**src/rtl/spart_pkg.sv**
```systemverilog
// Shared constants and types for the SPART transmit path.
package spart_pkg;

  localparam logic [2:0] SPART_ADDR_TX  = 3'b000;
  localparam logic [2:0] SPART_ADDR_DIV = 3'b001;

  // 50 MHz / 9600 baud
  localparam int unsigned DEFAULT_DIV = 5208;

  typedef enum logic [1:0] {IDLE, START, DATA, STOP} tx_state_t;

endpackage

```
**src/rtl/spart_fifo.sv**
```systemverilog
// Byte-wide synchronous FIFO with registered full/empty flags.
module spart_fifo #(
  parameter int unsigned DEPTH = 8
) (
  input  logic       clk,
  input  logic       rst,
  input  logic       push,
  input  logic       pop,
  input  logic [7:0] wdata,
  output logic [7:0] rdata,
  output logic       full,
  output logic       empty
);

  localparam int unsigned AW = (DEPTH > 1) ? $clog2(DEPTH) : 1;
  localparam int unsigned CW = AW + 1;

  logic [7:0]    mem [DEPTH];
  logic [AW-1:0] wr_ptr_q, rd_ptr_q;
  logic [CW-1:0] count_q, count_d;
  logic          full_q, empty_q;
  logic          do_push, do_pop;

  assign do_push = push && !full_q;
  assign do_pop  = pop && !empty_q;

  always_comb begin
    count_d = count_q;
    unique case ({do_push, do_pop})
      2'b10:   count_d = count_q + CW'(1);
      2'b01:   count_d = count_q - CW'(1);
      default: count_d = count_q;
    endcase
  end

  // Flags come from count_d so they are aligned with the count register.
  always_ff @(posedge clk or posedge rst) begin
    if (rst) begin
      wr_ptr_q <= '0;
      rd_ptr_q <= '0;
      count_q  <= '0;
      full_q   <= 1'b0;
      empty_q  <= 1'b1;
    end else begin
      if (do_push) wr_ptr_q <= wr_ptr_q + AW'(1);
      if (do_pop)  rd_ptr_q <= rd_ptr_q + AW'(1);
      count_q <= count_d;
      full_q  <= (count_d == CW'(DEPTH));
      empty_q <= (count_d == '0);
    end
  end

  always_ff @(posedge clk) begin
    if (do_push) mem[wr_ptr_q] <= wdata;
  end

  assign rdata = mem[rd_ptr_q];
  assign full  = full_q;
  assign empty = empty_q;

endmodule

```
**src/rtl/spart_tx.sv**
```systemverilog
// SPART transmitter: accepts TX/divisor writes, queues bytes and sends 8N1 frames on txd.
module spart_tx #(
  parameter int unsigned DEPTH       = 8,
  parameter int unsigned DIV_W       = 16,
  parameter int unsigned DEFAULT_DIV = spart_pkg::DEFAULT_DIV
) (
  input  logic        clk,
  input  logic        rst,
  input  logic        send,
  input  logic [2:0]  spart_addr,
  input  logic [15:0] send_data,
  output logic        full,
  output logic        empty,
  output logic        busy,
  output logic        txd
);
  import spart_pkg::*;

  tx_state_t        state_q, state_d;
  logic [DIV_W-1:0] div_q, div_eff;
  logic [DIV_W-1:0] bit_div_q, bit_div_d;
  logic [DIV_W-1:0] baud_q, baud_d;
  logic [7:0]       shift_q, shift_d;
  logic [2:0]       bit_cnt_q, bit_cnt_d;
  logic             txd_q, txd_d;
  logic             push, pop, baud_tc;
  logic [7:0]       fifo_rdata;

  assign push    = send && (spart_addr == SPART_ADDR_TX) && !full;
  assign div_eff = (div_q == '0) ? DIV_W'(1) : div_q;
  assign baud_tc = (baud_q == '0);

  spart_fifo #(
    .DEPTH (DEPTH)
  ) u_fifo (
    .clk   (clk),
    .rst   (rst),
    .push  (push),
    .pop   (pop),
    .wdata (send_data[7:0]),
    .rdata (fifo_rdata),
    .full  (full),
    .empty (empty)
  );

  always_ff @(posedge clk or posedge rst) begin
    if (rst) begin
      div_q <= DIV_W'(DEFAULT_DIV);
    end else if (send && (spart_addr == SPART_ADDR_DIV)) begin
      div_q <= send_data[DIV_W-1:0];
    end
  end

  always_comb begin
    state_d   = state_q;
    bit_div_d = bit_div_q;
    baud_d    = baud_q;
    shift_d   = shift_q;
    bit_cnt_d = bit_cnt_q;
    txd_d     = txd_q;
    pop       = 1'b0;
    unique case (state_q)
      IDLE: begin
        if (!empty) begin
          pop       = 1'b1;
          shift_d   = fifo_rdata;
          bit_div_d = div_eff;
          baud_d    = div_eff - DIV_W'(1);
          txd_d     = 1'b0;
          state_d   = START;
        end
      end
      START: begin
        if (baud_tc) begin
          txd_d     = shift_q[0];
          bit_cnt_d = 3'd0;
          baud_d    = bit_div_q - DIV_W'(1);
          state_d   = DATA;
        end else begin
          baud_d = baud_q - DIV_W'(1);
        end
      end
      DATA: begin
        if (baud_tc) begin
          baud_d = bit_div_q - DIV_W'(1);
          if (bit_cnt_q == 3'd7) begin
            txd_d   = 1'b1;
            state_d = STOP;
          end else begin
            bit_cnt_d = bit_cnt_q + 3'd1;
            shift_d   = shift_q >> 1;
            txd_d     = shift_q[1];
          end
        end else begin
          baud_d = baud_q - DIV_W'(1);
        end
      end
      STOP: begin
        if (baud_tc) begin
          state_d = IDLE;
        end else begin
          baud_d = baud_q - DIV_W'(1);
        end
      end
      default: state_d = IDLE;
    endcase
  end

  always_ff @(posedge clk or posedge rst) begin
    if (rst) begin
      state_q   <= IDLE;
      bit_div_q <= '0;
      baud_q    <= '0;
      shift_q   <= '0;
      bit_cnt_q <= '0;
      txd_q     <= 1'b1;
    end else begin
      state_q   <= state_d;
      bit_div_q <= bit_div_d;
      baud_q    <= baud_d;
      shift_q   <= shift_d;
      bit_cnt_q <= bit_cnt_d;
      txd_q     <= txd_d;
    end
  end

  assign busy = (state_q != IDLE);
  assign txd  = txd_q;

endmodule

```
**config.mk**
```make
export PLATFORM = ihp-sg13g2
export DESIGN_NAME = spart_tx
export DESIGN_NICKNAME = d
export VERILOG_FILES = /design/src/rtl/spart_pkg.sv /design/src/rtl/spart_fifo.sv /design/src/rtl/spart_tx.sv
export SDC_FILE = /design/constraint.sdc
export NUM_CORES = 1
export LEC_CHECK = 0
export BUFFER_PORTS_ARGS = -buffer_cell sg13g2_buf_2
export CAP_MARGIN = 20
export CORE_MARGIN = 22
export CORE_UTILIZATION = 45
export CTS_BUF_LIST = sg13g2_buf_8
export DETAILED_ROUTE_END_ITERATION = 7
export PLACE_DENSITY_LB_ADDON = 0.05
export SYNTH_ARGS = -nofsm -noshare
export SYNTH_HDL_FRONTEND = slang
export SYNTH_SLANG_ARGS = --single-unit
```
**constraint.sdc**
```tcl
create_clock -name clk -period 1.74 [get_ports clk]
set_clock_uncertainty 0.2 [all_clocks]
set_input_delay 0.087 -clock clk [delete_from_list [all_inputs] [get_ports clk]]
set_output_delay 0.087 -clock clk [all_outputs]
set_load 0.01 [all_outputs]
```
==> flow_summary.yaml, run 1 <==
outcome:
  status: "complete, but fails checks"
  violations: "fanout limit"
synthesis:
  ys_seq_area_share_pct: 51.2
  ys_top_cells_by_count: "138 x dfrbpq_1, 85 x mux2_1, 65 x o21ai_1"
  synth.area.top_cells: "dfrbpq_1 51%, mux2_1 12%, mux4_1 4.6%, o21ai_1 4.5%, nand2_1 2.5%"
  synthMostInstantiatedCell: "dfrbpq_1"
  syn-instance-count: 690
  synth_ff_type: "dfrbpq_1"
  synth.ff_latch_count: 138
  ys_types: 36
  avgSynthCellArea_um2: 19.1
  synth_area_mm2: 0.0132
  yosysWarnings: 1
  synth_top_area_share_pct: 51.2
  yosysTopAreaCell: "dfrbpq_1"
sta:
  fmax_mhz: 593
  fin_crit_ns: 1.69
  drv_slew: 0
  setup_tns_ns: 0
  period_share_pct: 96.9
  hold_violations: 0
  tightest_slew_ns: 0.351
  whs_ns: 0.0421
  setup_viol: 0
  drv_fanout: 1
  relSlewSlack_pct: 86.0
drt:
  drc: 0
  dr.pass1.iters: 4
  via_per_inst: 6.37
  wire_per_inst_um: 28.7
  num_vias: 5648
  drtAntennaViolNets: 0
  drt-total-wl_um: 25500
  initialDrtViolationCount: 280
floorplan:
  dieWidth_um: 215
  fp.dieArea_mm2: 0.0464
  tap_cells: 0
  num_rows: 45
  die_h_um: 215
  core_mm2: 0.0291
  io_pins: 26
  initial_core_util_pct: 45.4
global_route:
  grt_pass1_wl_um: 39600
  antenna_found_initial: 0
  grt_util_all_layers_pct: 7.58
  grt_max_degree: 17
  grt_overflow: 0
  grt_pass1_vias: 5934
setup_path:
  slowest_stage: "nor3_2"
  crit_fanout: 6
  cp-end-kind: "flip-flop"
  path_cells: "nor3_2 > nand2_2 > a21oi_1 > a21oi_1 > nor4_1 > or3_1"
  worst-path-buf-inv: 0
  path_class: "reg -> reg"
  critPathMaxStageDelay_ns: 0.27
  critPathTopFamily: "simple AND/OR/NAND/NOR gates"
  cp_data_required_time_ns: 1.72
  arrival_ns: 1.67
  crit_path_start: "div_q[1]"
  rr_startpoint: "div_q[1]"
  path_common_cell: "a21oi_1"
  startpoint_type: "flip-flop"
cells_and_area:
  fin_util_pct: 53.8
  fillers: 1582
  design_area_mm2: 0.0157
  synthToLayoutAreaGrowth_pct: 18.5
  drive_above_1_share_pct: 11.7
  antenna_cells: 0
  nets: 901
min_path:
  hold_class: "in -> reg"
  hold_start: "spart_addr[1]"
place:
  portBuffers: 25
  placed_cell_area_mm2: 0.0140
  gp_congestion: 0.461
  dpl.hpwl_um: 18400
clocking:
  clkSinkCount: 138
  clock_latency_ns: 0.31
  cts_tree: "done"
  clk_path_buf_depth: 3
  cts_buffers: 49
  htreeDepth: 5
  clkTransAtPathRegs_ns: 0.02
  cts_root_buffer: "buf_8"
power_and_ir_drop:
  pwr_density_cell_mw_per_mm2: 767
  peakVddDrop_mv: 8.79
  p_leak_nw: 936
run:
  drv_cap: 0
-- layer usage --
metal / track usage (%) / routed length (um)
Metal3: 11.3 / 10400
Metal5: 0 / 0
Metal2: 19.7 / 14400
Metal4: 0.302 / 662
-- final cells by class --
type                            instances  area, um^2  area share (%)
Inverter                               23         127           0.812
Multi-Input combinational cell        465        5760            36.8
Clock inverter                         10        54.4           0.348
Sequential cell                       138        6760            43.2
Tie cell                               64         464            2.97
Timing Repair Buffer                  138        1330            8.49
Clock buffer                           49        1160            7.38
-- layout by cell type, fill, tap and decap left out, types with 11 or more instances in the layout --
cell type,netlist,layout
a21oi_1,32,32
a22oi_1,15,15
and2_1,13,13
buf_1,42,75
buf_2,14,35
buf_8,4,51
dfrbpq_1,138,138
dlygate4sd3_1,0,23
inv_1,23,32
mux2_1,85,85
mux4_1,16,16
nand2_1,45,45
nand2b_1,12,12
nand3_1,27,27
nor2_1,29,29
nor2b_1,11,11
nor3_1,22,21
o21ai_1,65,65
tiehi,1,64
xnor2_1,15,15
-- cell families after synthesis --
logic type,synth area share (%)
multiplexers,16.3
buffers and inverters,5.26
AND/OR/NAND/NOR,15.0
AO/OA/AOI/OAI,9.85
flip-flops,51.2
XOR/XNOR,2.31
other,0.0550
-- tightest hold or removal path, cell delays in order --
cell and delay, ns:
buf_2 0.05, nor2_1 0.04, nand3_1 0.15, buf_1 0.13
o21ai_1 0.05
-- report_power, final --
group	switching (W)	internal [W]
sequential	0.000502	0.00566
clock	0.00105	0.00207
combinational	0.00129	0.00143
total	0.00285	0.00916
-- flip-flops by register name, summed over array words and instances, names as in the netlist, 4 cells and up --
signal          count
baud_q             16
bit_div_q          16
div_q              16
shift_q             8
u_fifo.count_q      4
u_fifo.mem         64
-- final timing paths --
path | endpoint | slack (ns) | cells past startpoint
min in group asynchronous | div_q[8] | 0.37 | 4
min reg2reg | shift_q[3] | 0.08 | 2
max | baud_q[10] | 0.05 | 6
max in group asynchronous | baud_q[4] | 0.59 | 5
min | div_q[6] | 0.04 | 5
max reg2reg | baud_q[10] | 0.05 | 6
-- repair_timing --
item / 4_1_cts / 5_1_grt
setup buffers: 0 / 3
hold endpoints to repair: 84 / 0
setup endpoints to repair: 0 / 7
gates resized for setup: 0 / 2
hold buffers: 23 / 0
-- per-stage QoR --
step                      total power [W]  std cells  setup slack (ns)
after floorplan                   0.00817        753             0.246
after global placement            0.00880        802            0.0943
after detailed placement          0.00884        802            0.0794
after CTS                          0.0120        884            0.0513
after global routing               0.0126        887          -0.00681
final                              0.0120        887            0.0537
Note: power is estimated with default switching activity, not from simulation.
==> inputs of run 2 (changes only) <==
- ABC_AREA: default -> 1
- CORE_UTILIZATION: 45 -> 40
- PLACE_DENSITY: default -> 0.69
- PLACE_DENSITY_LB_ADDON: 0.05 -> default
==> flow_summary.yaml, run 2 <==
place:
  placed_cell_area_mm2: 0.0145
  gp_congestion: 0.470
  portBuffers: 25
  pre_cts_ws_ns: -0.174
  dp_cells: 1043
  dpl.hpwl_um: 17600
setup_path:
  path_class: "reg -> reg"
  cp_data_required_time_ns: 1.72
  slowest_stage: "nand4_1"
  path_cells: "inv_1 > nand4_1 > nor3_2 > buf_2 > nand4_1 > nor3_2 > nand4_1 > nor3_2 > buf_2 > buf_1 > nand2b_1 > nor2b_1 > a21oi_1"
  crit_fanout: 4
  crit_path_start: "baud_q[4]"
  critPathTopFamily: "simple AND/OR/NAND/NOR gates"
  cp-end-kind: "flip-flop"
  rr_startpoint: "baud_q[4]"
  startpoint_type: "flip-flop"
  arrival_ns: 1.91
  worst-path-buf-inv: 4
  critPathMaxStageDelay_ns: 0.18
clocking:
  clock_latency_ns: 0.30
  clkSinkCount: 138
  cts_root_buffer: "buf_8"
  cts_buffers: 49
  clkTransAtPathRegs_ns: 0.03
  clk_path_buf_depth: 3
  cts_tree: "done"
  htreeDepth: 5
synthesis:
  ys_top_cells_by_count: "167 x nand2_1, 138 x dfrbpq_1, 114 x o21ai_1"
  synth.area.top_cells: "dfrbpq_1 52%, nand2_1 9.3%, o21ai_1 7.9%, nand3_1 3.9%, inv_1 3.3%"
  avgSynthCellArea_um2: 15.2
  synth_top_area_share_pct: 51.8
  synth_area_mm2: 0.0130
  syn-instance-count: 856
  synth_ff_type: "dfrbpq_1"
  yosysWarnings: 1
  synth.ff_latch_count: 138
  ys_seq_area_share_pct: 51.8
  yosysTopAreaCell: "dfrbpq_1"
  synthMostInstantiatedCell: "nand2_1"
  ys_types: 28
outcome:
  status: "complete, but fails checks"
  violations: "fanout limit, setup timing"
sta:
  drv_fanout: 1
  relSlewSlack_pct: 90.3
  drv_slew: 0
  worst_slack_ns: -0.192
  hold_violations: 0
  setup_viol: 30
  period_share_pct: 111
  rsz0062_at_grt: "true"
  fmax_mhz: 518
  tightest_slew_ns: 0.243
  fin_crit_ns: 1.93
floorplan:
  initial_core_util_pct: 40.7
  num_rows: 47
  fp.dieArea_mm2: 0.0504
  dieWidth_um: 225
  tap_cells: 0
  core_mm2: 0.0321
  die_h_um: 225
  io_pins: 26
cells_and_area:
  largest_register: "u_fifo.mem"
  antenna_cells: 0
  drive_above_1_share_pct: 15.1
  nets: 1161
  synthToLayoutAreaGrowth_pct: 26.1
  layout_common_cells: "154 x nand2_1, 137 x dfrbpq_1, 135 x buf_1, 114 x o21ai_1, 86 x inv_1"
  layout.cells.non_filler: 1147
  final_common_cell: "nand2_1"
  design_area_mm2: 0.0164
  largest_reg_flops: 64
power_and_ir_drop:
  peakVddDrop_mv: 9.33
  pwr_density_cell_mw_per_mm2: 806
  p_leak_nw: 1080
global_route:
  grt_pass1_vias: 6203
  grt_max_degree: 17
  antenna_found_initial: 0
  grt_util_all_layers_pct: 6.38
  grt_pass1_wl_um: 38200
  grt_overflow: 0
drt:
  via_per_inst: 5.51
  wl_metal2_um: 13400
  initialDrtViolationCount: 279
  wl_metal4_um: 690
  wire_per_inst_um: 20.8
  drtAntennaViolNets: 0
  drc: 0
  dr.pass1.iters: 4
  route.metal3.wl_um: 9720
  top_layer_used: "Metal4"
  drt-total-wl_um: 23800
  num_vias: 6318
run:
  drv_cap: 0
min_path:
  hold_class: "in -> reg"
  hold_start: "send"
-- run 2: cell count changes after synthesis, moves of 22 or more --
cell      before  now
nand2b_1      12   42
inv_1         23   79
o21ai_1       65  114
nand2_1       45  167
nand3_1       27   56
mux2_1        85    2
nor2_1        29   51
-- run 2: cells by family after synthesis --
| kind of cell | Yosys count | synth area share [%] |
|---|---|---|
| buffers and inverters | 122 | 6.45 |
| XOR/XNOR | 31 | 3.45 |
| AND/OR/NAND/NOR | 375 | 23.7 |
| multiplexers | 2 | 0.278 |
| AO/OA/AOI/OAI | 187 | 14.2 |
| flip-flops | 138 | 51.8 |
| other | 1 | 0.0556 |
-- run 2: per-stage QoR --
step                      util, %  total power [W]  TNS (ns)  hold WS (ns)
final                        51.3           0.0133     -4.01        0.0223
after global routing         51.3           0.0140     -8.77        0.0373
after CTS                    51.2           0.0133     -3.44        0.0135
after detailed placement     45.3          0.00999     -3.21        0.0332
after global placement       45.3          0.00990     -2.37        0.0327
after floorplan                 -          0.00893     -4.97       -0.0314
-- run 2: final cells by class --
type	instances	area, um^2
Clock inverter	10	54.4
Clock buffer	49	1160
Fill cell	1829	15600
Timing Repair Buffer	209	2000
Sequential cell	138	6760
Multi-Input combinational cell	595	5550
Inverter	82	461
Tie cell	64	464
-- run 2: worst paths after layout --
check | to | slack (ns) | cells past startpoint
worst max-delay path | baud_q[0] | -0.19 | 13
worst min-delay path | div_q[1] | 0.02 | 5
worst max register to register | baud_q[0] | -0.19 | 13
worst min register to register | u_fifo.mem[0][4] | 0.09 | 2
max in group asynchronous | bit_div_q[15] | 0.60 | 5
min in group asynchronous | shift_q[4] | 0.24 | 3
-- run 2: repair_timing --
| action | in CTS | in global routing |
|---|---|---|
| setup buffers | 26 | 1 |
| setup endpoints to repair | 30 | 36 |
| endpoints found under the hold margin | 58 | 0 |
| pin swaps | 7 | 8 |
| hold buffers | 19 | 0 |
| resized for setup | 27 | 11 |
-- run 2: power breakdown --
group          internal (W)  switching, W  total (W)
sequential          0.00604      0.000462    0.00650
clock               0.00207       0.00103    0.00310
combinational       0.00164       0.00203    0.00366
-- run 2: worst reg2reg max path: cells and delay by family (launching register included) --
| family | cells | stage delay, ns |
|---|---|---|
| flip-flops | 1 | 0.17 |
| AND/OR/NAND/NOR | 8 | 1.00 |
| AO/OA/AOI/OAI | 1 | 0.06 |
| buffers and inverters | 4 | 0.39 |
-- run 2: routing by layer --
| metal | vias to the layer above | global-route usage [%] |
|---|---|---|
| Metal2 | 2742 | 16.6 |
| Metal5 | - | 0 |
| Metal1 | 3445 | - |
| Metal3 | 131 | 9.65 |
| Metal4 | 0 | 0.0174 |
==> inputs of run 3 (changes only) <==
- CORE_ASPECT_RATIO: default -> 1.4
- CORE_MARGIN: 22 -> default
==> flow_summary.yaml, run 3 (synthesis gave the netlist of run 2 again) <==
floorplan:
  dieWidth_um: 188
  core_mm2: 0.0322
  io_pins: 26
  die_h_um: 249
  fp.dieArea_mm2: 0.0467
  tap_cells: 0
  num_rows: 56
  initial_core_util_pct: 40.5
cells_and_area:
  fin_util_pct: 50.8
  layout_common_cells: "148 x nand2_1, 135 x dfrbpq_1, 135 x buf_1, 114 x o21ai_1, 85 x inv_1"
  antenna_cells: 0
  fillers: 1877
  largest_reg_flops: 64
  drive_above_1_share_pct: 15.7
  nets: 1158
  design_area_mm2: 0.0164
  multi_input_area_mm2: 0.00558
  final_common_cell: "nand2_1"
  largest_register: "u_fifo.mem"
  final-seq-area_mm2: 0.00677
  synthToLayoutAreaGrowth_pct: 25.4
global_route:
  grt_pass1_vias: 6201
  antenna_found_initial: 0
  grt_max_degree: 17
  grt_util_all_layers_pct: 7.11
  grt_overflow: 0
  grt_pass1_wl_um: 38800
power_and_ir_drop:
  pwr_density_cell_mw_per_mm2: 808
  p_leak_nw: 1080
  peakVddDrop_mv: 14.5
drt:
  wire_per_inst_um: 21.3
  drtAntennaViolNets: 0
  initialDrtViolationCount: 407
  via_per_inst: 5.61
  drt-total-wl_um: 24300
  dr.pass1.iters: 4
  drc: 0
  num_vias: 6413
clocking:
  cts_tree: "done"
  clk_path_buf_depth: 3
  clkTransAtPathRegs_ns: 0.02
  cts_root_buffer: "buf_8"
  clkSinkCount: 138
  clock_latency_ns: 0.30
  htreeDepth: 5
  cts_buffers: 49
sta:
  relSlewSlack_pct: 89.3
  hold_violations: 0
  rsz0062_at_grt: "true"
  setup_viol: 30
  worst_slack_ns: -0.129
  period_share_pct: 107
  drv_slew: 0
  fmax_mhz: 535
  fin_crit_ns: 1.87
  whs_ns: 0.0199
  tightest_slew_ns: 0.269
  drv_fanout: 1
setup_path:
  timing.reg2reg.setup_slack_ns: -0.13
  cp_data_required_time_ns: 1.72
  path_class: "reg -> reg"
  arrival_ns: 1.85
  crit_fanout: 7
  cp-end-kind: "flip-flop"
  startpoint_type: "flip-flop"
place:
  portBuffers: 25
  dpl.hpwl_um: 18000
  gp_congestion: 0.456
  pre_cts_ws_ns: -0.228
  placed_cell_area_mm2: 0.0144
outcome:
  violations: "fanout limit, setup timing"
  status: "complete, but fails checks"
min_path:
  hold_class: "in -> reg"
run:
  drv_cap: 0
-- run 3: cell types whose count changed in the layout (fill, tap and decap cells not counted), sizes merged --
cell and delta:
buf -3
-- run 3: path summary, 6_finish.rpt --
path,startpoint,end,cells past startpoint
worst max-delay path,baud_q[4],shift_q[6],13
max in group asynchronous,rst,u_fifo.count_q[2],5
worst min register to register,u_fifo.mem[5][4],u_fifo.mem[5][4],2
worst min-delay path,send,div_q[7],4
min in group asynchronous,rst,shift_q[0],3
worst max register to register,baud_q[4],shift_q[6],13
-- run 3: metal layers --
| metal | track usage (%) | up-vias | wire [um] |
|---|---|---|---|
| Metal4 | 0.144 | 2 | 1080 |
| Metal1 | - | 3438 | - |
| Metal3 | 9.01 | 176 | 8440 |
| Metal2 | 20.7 | 2797 | 14800 |
| Metal5 | 0 | - | 28 |
-- run 3: what timing repair did --
item | 4_1_cts | 5_1_grt
resized for setup | 18 | 27
pin swaps | 12 | 16
hold endpoints to repair | 63 | 0
hold buffers | 19 | 0
setup endpoints to repair | 30 | 32
setup buffers | 25 | 8
-- run 3: layout make-up --
type | count | area share [%]
flip-flops and latches | 138 | 41.4
multi-input cells | 595 | 34.1
repair buffers | 206 | 11.4
clock buffers | 49 | 7.07
inverters | 82 | 2.85
tie cells | 64 | 2.84
clock inverters | 10 | 0.333
-- run 3: where the power goes --
| group | total, W | internal [W] | switching [W] |
|---|---|---|---|
| clock | 0.00311 | 0.00207 | 0.00104 |
| sequential | 0.00653 | 0.00604 | 0.000487 |
| combinational | 0.00357 | 0.00152 | 0.00205 |
| total | 0.0132 | 0.00963 | 0.00358 |
-- run 3: stage by stage --
| step | instances | total power, W | TNS [ns] |
|---|---|---|---|
| floorplan | 919 | 0.00893 | -4.97 |
| global route | 1144 | 0.0139 | -8.30 |
| detailed placement | 1036 | 0.00983 | -4.60 |
| global placement | 1036 | 0.00972 | -3.90 |
| CTS | 1139 | 0.0131 | -3.57 |
| finish | 1144 | 0.0132 | -2.92 |
-- run 3: critical path, stage by stage (launching register included) --
cell and delay, ns:
dfrbpq_1 0.18, inv_2 0.04, nand4_1 0.11, buf_2 0.10, nor3_2 0.08, nand3_1 0.12
nor3_2 0.10, nand3_1 0.12, nor3_2 0.14, nand2_2 0.09, a22oi_1 0.18, buf_4 0.19
nor2_1 0.05, a21oi_2 0.05
